$ cat src/rtl/ctrl_sequencer.sv
// Moore control sequencer for the DataPath: fetch with a memory-ready wait state,
// then 3-register ALU ops or two-result MUL/DIV with HI/LO write-back, plus halt.
`timescale 1ns/1ps
module ctrl_sequencer #(
  parameter int unsigned DATA_WIDTH   = 32,
  parameter int unsigned REG_COUNT    = 16,
  parameter int unsigned OPCODE_WIDTH = 5,
  parameter logic [OPCODE_WIDTH-1:0] MUL_OPCODE  = 5'b01111,
  parameter logic [OPCODE_WIDTH-1:0] DIV_OPCODE  = 5'b10000,
  parameter logic [OPCODE_WIDTH-1:0] HALT_OPCODE = 5'b11011
) (
  input  logic                    clock,
  input  logic                    clear,
  input  logic                    run,
  input  logic                    mem_ready,
  input  logic [DATA_WIDTH-1:0]   ir,
  output logic                    PCout,
  output logic                    MARin,
  output logic                    IncPC,
  output logic                    Zin,
  output logic                    Zlowout,
  output logic                    Zhighout,
  output logic                    PCin,
  output logic                    Read,
  output logic                    MDRin,
  output logic                    MDRout,
  output logic                    IRin,
  output logic                    Yin,
  output logic                    HIin,
  output logic                    LOin,
  output logic [REG_COUNT-1:0]    Rout,
  output logic [REG_COUNT-1:0]    Rin,
  output logic [OPCODE_WIDTH-1:0] opcode,
  output logic                    halted,
  output logic [3:0]              state_dbg
);

  localparam int unsigned REG_SEL_WIDTH = (REG_COUNT > 1) ? $clog2(REG_COUNT) : 1;
  localparam int unsigned FIELD_MSB     = DATA_WIDTH - OPCODE_WIDTH - 1;
  localparam int unsigned LOW_BITS      = DATA_WIDTH - OPCODE_WIDTH - 3 * REG_SEL_WIDTH;

  typedef enum logic [3:0] {
    S_IDLE = 4'd0,
    S_T0   = 4'd1,
    S_T1   = 4'd2,
    S_T1W  = 4'd3,
    S_T2   = 4'd4,
    S_T3   = 4'd5,
    S_T4   = 4'd6,
    S_T5   = 4'd7,
    S_T6   = 4'd8,
    S_HALT = 4'd9
  } state_e;

  state_e state_q, state_d;

  logic [OPCODE_WIDTH-1:0]  opc_c;
  logic [REG_SEL_WIDTH-1:0] ra_c, rb_c, rc_c;
  logic                     is_md_c, is_halt_c;
  logic                     unused_ir_c;

  assign opc_c       = ir[DATA_WIDTH-1 -: OPCODE_WIDTH];
  assign ra_c        = ir[FIELD_MSB -: REG_SEL_WIDTH];
  assign rb_c        = ir[FIELD_MSB - REG_SEL_WIDTH -: REG_SEL_WIDTH];
  assign rc_c        = ir[FIELD_MSB - 2 * REG_SEL_WIDTH -: REG_SEL_WIDTH];
  assign is_md_c     = (opc_c == MUL_OPCODE) || (opc_c == DIV_OPCODE);
  assign is_halt_c   = (opc_c == HALT_OPCODE);
  assign unused_ir_c = ^ir[LOW_BITS-1:0];
  assign state_dbg   = state_q;

  // Selects beyond REG_COUNT-1 decode to all-zero so no register is touched
  function automatic logic [REG_COUNT-1:0] onehot(input logic [REG_SEL_WIDTH-1:0] sel);
    logic [REG_COUNT-1:0] v;
    v = '0;
    for (int unsigned i = 0; i < REG_COUNT; i++) begin
      if (32'(sel) == i) v[i] = 1'b1;
    end
    return v;
  endfunction

  always_ff @(posedge clock or negedge clear) begin
    if (!clear) state_q <= S_IDLE;
    else        state_q <= state_d;
  end

  always_comb begin
    state_d  = state_q;
    PCout    = 1'b0;
    MARin    = 1'b0;
    IncPC    = 1'b0;
    Zin      = 1'b0;
    Zlowout  = 1'b0;
    Zhighout = 1'b0;
    PCin     = 1'b0;
    Read     = 1'b0;
    MDRin    = 1'b0;
    MDRout   = 1'b0;
    IRin     = 1'b0;
    Yin      = 1'b0;
    HIin     = 1'b0;
    LOin     = 1'b0;
    Rout     = '0;
    Rin      = '0;
    opcode   = '0;
    halted   = 1'b0;
    case (state_q)
      S_IDLE: begin
        if (run) state_d = S_T0;
      end
      S_T0: begin
        PCout   = 1'b1;
        MARin   = 1'b1;
        IncPC   = 1'b1;
        Zin     = 1'b1;
        state_d = S_T1;
      end
      S_T1: begin
        Zlowout = 1'b1;
        PCin    = 1'b1;
        Read    = 1'b1;
        MDRin   = 1'b1;
        state_d = mem_ready ? S_T2 : S_T1W;
      end
      S_T1W: begin
        Read  = 1'b1;
        MDRin = 1'b1;
        if (mem_ready) state_d = S_T2;
      end
      S_T2: begin
        MDRout  = 1'b1;
        IRin    = 1'b1;
        state_d = S_T3;
      end
      // ir holds the freshly fetched instruction from here on
      S_T3: begin
        if (is_halt_c) begin
          state_d = S_HALT;
        end else begin
          Yin     = 1'b1;
          Rout    = is_md_c ? onehot(ra_c) : onehot(rb_c);
          state_d = S_T4;
        end
      end
      S_T4: begin
        opcode  = opc_c;
        Zin     = 1'b1;
        Rout    = is_md_c ? onehot(rb_c) : onehot(rc_c);
        state_d = S_T5;
      end
      S_T5: begin
        Zlowout = 1'b1;
        if (is_md_c) begin
          LOin    = 1'b1;
          state_d = S_T6;
        end else begin
          Rin     = onehot(ra_c);
          state_d = run ? S_T0 : S_IDLE;
        end
      end
      S_T6: begin
        Zhighout = 1'b1;
        HIin     = 1'b1;
        state_d  = run ? S_T0 : S_IDLE;
      end
      S_HALT: begin
        halted = 1'b1;
      end
      default: state_d = S_IDLE;
    endcase
  end

endmodule

$ cat config.mk
export PLATFORM = ihp-sg13g2
export DESIGN_NAME = ctrl_sequencer
export DESIGN_NICKNAME = d
export VERILOG_FILES = /design/src/rtl/ctrl_sequencer.sv
export SDC_FILE = /design/constraint.sdc
export NUM_CORES = 1
export LEC_CHECK = 0
export ABC_AREA = 0
export BUFFER_PORTS_ARGS = -buffer_cell sg13g2_buf_2
export CORE_MARGIN = 20
export CORE_UTILIZATION = 45
export DETAILED_ROUTE_END_ITERATION = 8
export GPL_ROUTABILITY_DRIVEN = 0
export PLACE_DENSITY = 0.84
export RECOVER_POWER = 100
export SKIP_LAST_GASP = 1
export SLEW_MARGIN = 10
export SYNTH_ARGS = -nofsm -noshare
export SYNTH_HDL_FRONTEND = slang
export SYNTH_SLANG_ARGS = --single-unit
$ cat constraint.sdc
create_clock -name clock -period 2.69 [get_ports clock]
set_input_delay 0.4035 -clock clock [delete_from_list [all_inputs] [get_ports clock]]
set_output_delay 0.4035 -clock clock [all_outputs]
set_load 0.02 [all_outputs]
# After elaboration in Yosys (flattened, before gate mapping)
# Index checks and enable logic that the tools add are counted.
dict set report op_classes {
  muxes 74
  bitwise_logic 1
  n_eq_ne 59
  n_reduce_logical 9
}
# operator n
set ops {}
lappend ops {{$eq 4x4->1 const B} 26}
lappend ops {{$mux 16} 5}
lappend ops {{$eq 4x3->1 const B} 16}
lappend ops {{$mux 1} 61}
lappend ops {{$pmux 4 s10} 1}
lappend ops {{$eq 4x2->1 const B} 8}
lappend ops {{$pmux 16 s2} 1}
lappend ops {{$eq 4x1->1 const B} 4}
lappend ops {{$logic_not 4->1} 4}
lappend ops {{$mux 4} 4}
lappend ops {{$eq 5x5->1 const B} 2}
lappend ops {{$reduce_or 2->1} 3}
lappend ops {{$eq 5x4->1 const B} 1}
lappend ops {{$mux 5} 1}
lappend ops {{$ne 2x2->1 const B} 2}
lappend ops {{$mux 3} 1}
lappend ops {{$reduce_and 3->1} 1}
lappend ops {{$logic_or 1x1->1} 1}
lappend ops {{$not 1->1} 1}
dict set report totals {
  reg_bits 4
  output_inout_bits 56
  input_bits 36
}

# Longest topological paths before layout
# Gate-level depths: netlist of run 1.
dict set report logic_depth {
  word_depth 5
  mapped_depth 7
}

# Worst setup path before layout of run 1
# Ideal clock, no wire load.
dict set report synth_timing {
  path_type {input port to output port}
  start {in ir[27]}
  end {out Rin[3]}
  stages 6
  arrival_ns 1.220
  t_required_ns 2.287
  path_slack_ns 1.066
  path_cell_list {and3_1 a22oi_1 buf_8 and2_1 nand3_1 nor3_1}
}
dict set report synth_via {
  elab_chain_len 4
  elab_cells_between_ends 5
  cone_classes {eq/ne: 2; mux: 2; reduce/logical: 1}
}
# item line_no
set synth_rtl {}
lappend synth_rtl {{from (decl)} 16} ;# input logic [DATA_WIDTH-1:0] ir,
lappend synth_rtl {{$eq 5x4->1 / $eq 5x5->1 (equally long branches)} 66} ;# assign is_md_c = (opc_c == MUL_OPCODE) || (opc_c == DIV_OPCODE);
lappend synth_rtl {{$logic_or 1x1->1 *} 66}
lappend synth_rtl {{$mux 16 *} 152} ;# if (is_md_c) begin
lappend synth_rtl {{$mux 16 *} 106} ;# case (state_q)
lappend synth_rtl {{to (decl)} 32} ;# output logic [REG_COUNT-1:0] Rin,
# Mark *: on every way between the ends. The rest lies on a longest branch, timed or not.

# Worst setup path in the final report of run 1
dict set report layout_timing {
  start {reg state_q[1], in the netlist state_dbg[1]}
  end {out Rout[3]}
}
dict set report layout_via {
  elab_chain_len 2
  elab_cells_between_ends 3
  cone_classes {eq/ne: 2; mux: 1}
}
# item line_no
set layout_rtl {}
lappend layout_rtl {{from (decl)} 55} ;# state_e state_q, state_d;
lappend layout_rtl {{from (signal assigned)} 83} ;# else state_q <= state_d;
lappend layout_rtl {{$eq 4x3->1} 106}
lappend layout_rtl {{$pmux 16 s2 *} 106}
lappend layout_rtl {{to (decl)} 31} ;# output logic [REG_COUNT-1:0] Rout,
# Marks and branches as above.

==> flow_summary.json, run 1 <==
{
  "status": "completed",
  "hold_path.startpoint": "state_dbg[3]",
  "cts_buffer_depth": 2,
  "setup_tns_ns": 0,
  "coreArea_um2": 4410,
  "grt_pass1_vias": 1634,
  "maxCapViolations": 0,
  "dp_hpwl_um": 5590,
  "timing.fmax_ghz": 0.503,
  "numPlacedInstances": 261,
  "yosysWarnings": 1,
  "seq_area_um2": 196,
  "wl_um": 6540,
  "grt_use_metal3": 0.125,
  "end_kind": "output port",
  "synth_seq_cells": 4,
  "placementRows": 17,
  "synth_nets": 226,
  "cts_hold_buf": 0,
  "ir_drop_uv": 936,
  "drc": 0,
  "grt_max_degree": 9,
  "cts_buffers": 3,
  "critical_path.startpoint_type": "flop",
  "cts_setup_buffers": 0,
  "die_h_um": 109,
  "cts_root_buffer": "buf_2",
  "ctsHtreeMaxLevel": 1,
  "drv_fanout": 0,
  "rsz0062_at_grt": "no",
  "die_width_um": 109,
  "post-route-util": 0.583,
  "yosys.area.top_type_share": 0.190,
  "fin_cells": 264,
  "tightest_slew_ns": 0.324,
  "antenna_found_initial": 0,
  "clkLatencyLatePin_ns": 0.14,
  "grt_overflow": 0,
  "wl_per_cell_um": 24.8,
  "rrSetupSlack_ns": 1.47,
  "port-buffer-count": 76,
  "track_usage": 0.0740,
  "post-route-period-util": 0.739,
  "fin_crit_ns": 1.99,
  "gr-max-usage-layer": "Metal2",
  "crit_arrival_ns": 1.58,
  "cts.clk_slew.worst_paths_ns": 0.03,
  "taps": 0,
  "cp_max_fo": 6,
  "use_metal2": 0.177,
  "die-area_um2": 11900,
  "synth_area_um2": 2140,
  "first_pass_iters": 4,
  "ant_nets": 0,
  "numClockSinks": 4,
  "max-slew-margin-rel": 0.871,
  "min_path_type": "flop to flop",
  "io_pins": 92,
  "synth.avg_cell_area_um2": 11.3,
  "seq_area_frac_synth": 0.0915,
  "grt_pass1_wl_um": 10300,
  "hold_path_depth": 3,
  "largest_reg_flops": 4,
  "crit_required_ns": 2.29,
  "hold_viol_final": 0,
  "r2r-end": "state_dbg[0]",
  "setup_viol_count_final": 0,
  "power_density_nw_per_um2": 233,
  "yosysUniqueCellTypes": 26,
  "start_util": 0.486,
  "nFillCells": 305,
  "final_nets": 302,
  "cts_tree": "done",
  "ys_top_cells_by_area": "a221oi_1 (19%), nor2_1 (14%), dfrbpq_1 (9.1%)",
  "fin_skew_ns": 0.00554,
  "multi_input_area_um2": 1670,
  "cts_resized": 0,
  "use_metal4": 0,
  "diodes": 0,
  "worstRegToRegCells": 6,
  "slew_viol_final": 0,
  "first_iter_violations": 72,
  "vias": 1638,
  "synth_area_leader_cell": "a221oi_1",
  "r2r_start": "state_dbg[1]",
  "hold_path_end": "state_dbg[1]",
  "synth_cells": 190,
  "area_growth_pct": 20.1,
  "post_drt_via_cell_ratio": 6.20,
  "path_class": "flop to output port",
  "p_leak_nw": 117,
  "drive_above_1_share": 0.136
}
critical path, cell delays in order, from the launching register on:
cell,delay (ns)
dfrbpq_1,0.20
nand2b_1,0.18
or2_1,0.22
buf_1,0.14
nor4_1,0.28
a221oi_1,0.18
a21oi_1,0.12
buf_2,0.13
layer usage:
layer | vias up | routed length (um)
Metal5 | - | 0
Metal4 | 0 | 178
Metal3 | 41 | 3230
Metal2 | 745 | 3130
Metal1 | 852 | -
worst max path at each step:
stage                            start  endpoint  slack, ns  cells past startpoint
after floorplan                 ir[27]    Rin[3]       1.07                      6
after global routing      state_dbg[1]   Rout[3]       0.53                      7
final                     state_dbg[1]   Rout[3]       0.70                      7
after CTS                       ir[27]   Rout[5]       0.75                      8
after global placement          ir[27]   Rout[0]       0.78                      8
after detailed placement        ir[27]   Rout[5]       0.75                      8
cell families after synthesis:
kind of cell	after synthesis	synth area share
AO/OA/AOI/OAI	52	0.293
buffers and inverters	18	0.108
flip-flops	4	0.0915
AND/OR/NAND/NOR	116	0.508
stage by stage:
stage | hold slack, ns | setup slack (ns) | cell area (um2) | total power [W]
floorplan | 0.393 | 1.07 | 2140 | 0.000486
global placement | 0.382 | 0.782 | 2690 | 0.000592
detailed placement | 0.375 | 0.752 | 2690 | 0.000598
CTS | 0.401 | 0.750 | 2720 | 0.000638
global route | 0.430 | 0.535 | 2570 | 0.000652
finish | 0.401 | 0.703 | 2570 | 0.000600
layout make-up:
class / count / share of cell area
timing repair buffer: 86 / 0.260
multi-input combinational: 168 / 0.647
sequential: 4 / 0.0762
inverter: 3 / 0.00635
clock buffer: 3 / 0.0106
Yosys cell counts, drive strengths merged:
master   n
nor2b   10
o21ai    8
nand2   12
and3     4
buf     15
dfrbpq   4
or3      2
nor3    19
and2     9
nor4     2
a21oi   14
nor2    41
a221oi  28
nand3    6
a22oi    2
inv      3
or2      3
nand2b   8
placed cells by master, fill, tap and decap left out, types with 4 or more instances in the layout:
master and count:
nand2b_1 7, nand2_1 11, buf_1 62, nor2_1 41, dfrbpq_1 4, a21oi_1 14
o21ai_1 8, and2_1 9, nand3_1 6, a221oi_1 28, nor2b_1 8, buf_2 27
nor3_1 15, and3_1 4, nor3_2 4
power breakdown:
group / total, W / switching (W) / internal [W]
combinational: 0.000428 / 0.000288 / 0.000140
clock: 0.0000375 / 0.0000157 / 0.0000218
sequential: 0.000135 / 0.0000135 / 0.000121
No activity file was read; power rests on OpenSTA's default activity.
==> run 2: changes to the inputs <==
- CORE_UTILIZATION: 45 -> 41
- PLACE_DENSITY: 0.84 -> 0.8
- clock period: 2.69 -> 1.7 ns (I/O delays scaled with it)
==> flow_summary.json, run 2 (synthesis gave the netlist of run 1 again) <==
{
  "wl_um": 6880,
  "p_switching_w": 0.000531,
  "maxCapViolations": 0,
  "drv_fanout": 0,
  "grt_pass1_wl_um": 10200,
  "highest_layer": "Metal4",
  "switching_share": 0.498,
  "crit_required_ns": 1.44,
  "critPathMaxStageDelay_ns": 0.22,
  "ctsHtreeMaxLevel": 1,
  "placementRows": 18,
  "status": "completed",
  "p_leak_nw": 141,
  "cts_tree": "done",
  "track_usage": 0.0724,
  "path_class": "flop to output port",
  "rsz0062_at_grt": "yes",
  "hold_viol_final": 0,
  "area_growth_pct": 29.7,
  "coreArea_um2": 4900,
  "cts_hold_buf": 0,
  "antenna_found_initial": 0,
  "p_total_w": 0.00107,
  "fin_skew_ns": 0.00881,
  "io_pins": 92,
  "seq_area_um2": 200,
  "min_path_type": "input pin to flop",
  "cts_root_buffer": "buf_4",
  "end_kind": "output port",
  "post-route-util": 0.567,
  "fin_crit_ns": 1.63,
  "metal2_length_um": 3450,
  "dr_wl_metal4_um": 250,
  "slew_viol_final": 0,
  "power_frac_comb": 0.685,
  "drc": 0,
  "cts.clk_slew.worst_paths_ns": 0.04,
  "post-route-period-util": 0.956,
  "ir_drop_uv": 1940,
  "setup_viol_count_final": 0,
  "grt_overflow": 0,
  "diodes": 0,
  "cts_buffers": 3,
  "post-place-ws_ns": 0.168,
  "numClockSinks": 4,
  "grt_max_degree": 9,
  "first_pass_iters": 4,
  "timing.fmax_ghz": 0.615,
  "dp_hpwl_um": 5820,
  "setup_tns_ns": 0,
  "drive_above_1_share": 0.328,
  "cp_max_fo": 7,
  "power_density_nw_per_um2": 383,
  "hold-worst-slack_ns": 0.298,
  "mostFrequentLayoutCell": "buf_2",
  "first_iter_violations": 108,
  "final_nets": 309,
  "layout_setup_ws_ns": 0.0743,
  "pwr-share-seq": 0.223,
  "clkLatencyLatePin_ns": 0.16,
  "multi_input_area_um2": 1720,
  "nFillCells": 324,
  "wl_per_cell_um": 25.4,
  "taps": 0,
  "crit_arrival_ns": 1.37,
  "ant_nets": 0,
  "die-area_um2": 12600,
  "max-slew-margin-rel": 0.865,
  "wl_metal3_um": 3180,
  "path_cells": "nand2b_2, buf_1, nor2_1, and2_1, nand3_1, nor3_1, buf_2",
  "port-buffer-count": 76,
  "start_util": 0.437,
  "die_h_um": 112,
  "die_width_um": 112,
  "post_drt_via_cell_ratio": 6.21,
  "grt_pass1_vias": 1618,
  "slowest_stage": "dfrbpq_1",
  "tightest_slew_ns": 0.337,
  "cts_buffer_depth": 2,
  "largest_reg_flops": 4,
  "critical_path.startpoint_type": "flop",
  "vias": 1682,
  "final_cell_mix": "buf_2 (66), nor2_1 (41), a221oi_1 (28)",
  "cell_internal_pwr_w": 0.000534,
  "power_frac_clock": 0.092
}
==> run 2: cell count changes in the layout (fill, tap and decap cells not counted), sizes merged <==
| cell | delta |
|---|---|
| buf | +7 |
==> run 2: routing by layer <==
layer | vias to the layer above | GRT usage
Metal1 | 867 | -
Metal5 | - | 0
Metal2 | 765 | 0.182
Metal3 | 50 | 0.116
Metal4 | 0 | 0
==> run 2: layout make-up <==
| type | instances | area share |
|---|---|---|
| Clock buffer | 3 | 0.0157 |
| Inverter | 3 | 0.00587 |
| Multi-Input combinational cell | 168 | 0.618 |
| Sequential cell | 4 | 0.0718 |
| Timing Repair Buffer | 93 | 0.289 |
==> run 2: worst max-delay path: cells and delay by family, from the launching register on <==
family / cells / cell delay (ns)
simple gates: 5 / 0.76
buf+inv: 2 / 0.22
flops: 1 / 0.22
==> run 2: worst paths after layout <==
check                      slack (ns)  cells past startpoint    startpoint      endpoint
setup / recovery                 0.07                      7  state_dbg[3]        Rin[3]
hold / removal                   0.30                      3           run  state_dbg[0]
setup reg to reg                 0.55                      6  state_dbg[3]  state_dbg[0]
hold reg to reg                  0.44                      3  state_dbg[1]  state_dbg[2]
max in group asynchronous        1.31                      1         clear  state_dbg[1]
min in group asynchronous        0.36                      1         clear  state_dbg[0]
==> run 2: power by group through the flow <==
stage / logic (W) / clock network (W) / registers (W)
finish: 0.000730 / 0.0000985 / 0.000237
CTS: 0.000727 / 0.0000989 / 0.000232
global placement: 0.000712 / 0 / 0.000229
floorplan: 0.000524 / 0 / 0.000245
detailed placement: 0.000724 / 0 / 0.000233
global route: 0.000796 / 0.000108 / 0.000241
==> run 2: stage by stage <==
stage | cell area (um2) | instances
2_1_floorplan | 2140 | 190
5_1_grt | 2780 | 271
4_1_cts | 2760 | 267
6_report | 2780 | 271
3_5_place_dp | 2710 | 264
3_3_place_gp | 2710 | 264
==> run 2: timing repair <==
item / 4_1_cts / 5_1_grt
endpoints found under the hold margin: 0 / 0
resized for setup: 1 / 3
setup buffers: 0 / 4
setup endpoints to repair: 2 / 16
gates cloned: 0 / 0
pin swaps: 0 / 2
==> run 3: changes to the inputs <==
- ABC_AREA: 0 -> 1
- CORE_UTILIZATION: 41 -> 44
- PLACE_DENSITY: 0.8 -> 0.81
==> flow_summary.json, run 3 <==
{
  "yosysWarnings": 1,
  "layout_setup_ws_ns": 0.146,
  "ctsHtreeMaxLevel": 1,
  "cts.clk_slew.worst_paths_ns": 0.03,
  "ant_nets": 0,
  "min_path_type": "input pin to flop",
  "drive_above_1_share": 0.107,
  "max-slew-margin-rel": 0.919,
  "coreArea_um2": 5480,
  "cts_resized": 0,
  "crit_arrival_ns": 1.30,
  "cts_root_buffer": "buf_4",
  "ys_top_cells_by_area": "nand2_1 (25%), nand3_1 (16%), nor2_1 (11%)",
  "cp_max_fo": 8,
  "port-buffer-count": 76,
  "drc": 0,
  "r2r_start": "state_dbg[1]",
  "cts_buffers": 3,
  "nFillCells": 400,
  "grt_overflow": 0,
  "status": "completed",
  "die_h_um": 117,
  "synth.avg_cell_area_um2": 9.08,
  "start_util": 0.472,
  "taps": 0,
  "rsz0062_at_grt": "no",
  "hold_path_end": "state_dbg[0]",
  "slew_viol_final": 0,
  "synth_seq_cells": 4,
  "power_density_nw_per_um2": 99.7,
  "numClockSinks": 4,
  "post_drt_via_cell_ratio": 5.53,
  "antenna_found_initial": 0,
  "synth_most_common_cell": "nand2_1",
  "track_usage": 0.0733,
  "yosysUniqueCellTypes": 26,
  "post-place-ws_ns": 0.210,
  "setup_viol_count_final": 0,
  "first_pass_iters": 4,
  "mostFrequentLayoutCell": "nand2_1",
  "p_leak_nw": 153,
  "die-area_um2": 13600,
  "setup_tns_ns": 0,
  "seq_area_frac_synth": 0.0757,
  "wl_per_cell_um": 20.1,
  "hold_viol_final": 0,
  "clkLatencyLatePin_ns": 0.16,
  "path_class": "flop to output port",
  "timing.fmax_ghz": 0.644,
  "r2r-end": "state_dbg[2]",
  "grt_max_degree": 9,
  "synth_area_leader_cell": "nand2_1",
  "grt_pass1_vias": 2008,
  "die_width_um": 117,
  "cts_setup_buffers": 0,
  "fin_cells": 364,
  "cts_tree": "done",
  "cts_buffer_depth": 2,
  "largest_reg_flops": 4,
  "grt_pass1_wl_um": 11800,
  "fin_crit_ns": 1.55,
  "maxCapViolations": 0,
  "final_nets": 402,
  "critical_path.startpoint_type": "flop",
  "diodes": 0,
  "hold_path_depth": 3,
  "synth_cells": 285,
  "end_kind": "output port",
  "post-route-util": 0.559,
  "hold_path.startpoint": "run",
  "vias": 2013,
  "crit_required_ns": 1.44,
  "synth_nets": 321,
  "placementRows": 19,
  "wl_um": 7330,
  "ir_drop_uv": 2330,
  "dp_hpwl_um": 6440,
  "synth-main-ff-cell": "dfrbpq_1",
  "tightest_slew_ns": 0.203,
  "yosys.area.top_type_share": 0.250,
  "post-route-period-util": 0.914,
  "final_cell_mix": "nand2_1 (89), buf_1 (67), nand3_1 (46)",
  "first_iter_violations": 160,
  "drv_fanout": 0,
  "worstRegToRegCells": 7,
  "area_growth_pct": 18.5,
  "synth_common_cells": "nand2_1 (89), nand3_1 (46), nor2_1 (38), inv_1 (26)",
  "numPlacedInstances": 361,
  "rrSetupSlack_ns": 0.62,
  "synth_area_um2": 2590,
  "io_pins": 92,
  "cts_hold_buf": 0,
  "fin_skew_ns": 0.00182
}
[run 3: cell count changes after synthesis, moves of 5 or more]
cell,delta
nand4_1,+5
nor4_1,+5
nand2_1,+78
o21ai_1,+5
and2_1,-7
a221oi_1,-28
nor3_1,-5
nor3_2,-8
inv_1,+23
nand3_1,+40
[run 3: worst max-delay path by stage]
stage / slack, ns / endpoint / cells after the start / from
2_1_floorplan: 0.53 / Rout[4] / 9 / state_dbg[2]
3_3_place_gp: 0.23 / Rout[7] / 11 / ir[31]
3_5_place_dp: 0.21 / Rout[7] / 11 / ir[31]
4_1_cts: 0.18 / Rin[14] / 8 / state_dbg[2]
5_1_grt: 0.03 / Rout[7] / 11 / ir[31]
6_report: 0.15 / Rout[13] / 8 / state_dbg[1]
[run 3: final cells by class]
cell class	count	area [um2]	share of cell area
Inverter	30	178	0.0580
Sequential cell	4	196	0.0639
Clock buffer	3	43.5	0.0142
Multi-Input combinational cell	233	1920	0.625
Timing Repair Buffer	94	731	0.238
[run 3: per-stage QoR]
stage / hold WS, ns / total power (W) / instance area [um2]
CTS: 0.275 / 0.000306 / 3170
finish: 0.276 / 0.000306 / 3070
global route: 0.282 / 0.000324 / 3070
floorplan: 0.352 / 0.000179 / 2590
global placement: 0.408 / 0.000211 / 3130
detailed placement: 0.412 / 0.000214 / 3130
[run 3: report_power, final]
group	total [W]	switching (W)	internal (W)
logic	0.0000941	0.0000620	0.0000320
clock network	0.0000910	0.0000269	0.0000640
registers	0.000121	0	0.000121
[run 3: logic make-up after synthesis]
family / share of synthesized area
flops: 0.0757
buf+inv: 0.183
compound gates: 0.0954
simple gates: 0.646
[run 3: per-layer routing]
metal / global-route usage / vias up / wire, um
Metal5: 0 / - / 0
Metal3: 0.115 / 51 / 3320
Metal4: 0.000346 / 0 / 224
Metal2: 0.187 / 881 / 3790
Metal1: - / 1081 / -
[run 3: worst max-delay path, cell delays in order (launching register included)]
cell	delay (ns)
dfrbpq_1	0.24
inv_1	0.07
nand2_1	0.09
nor2_2	0.08
nor2b_2	0.16
buf_1	0.17
nand3_1	0.14
nand2_1	0.07
buf_1	0.13
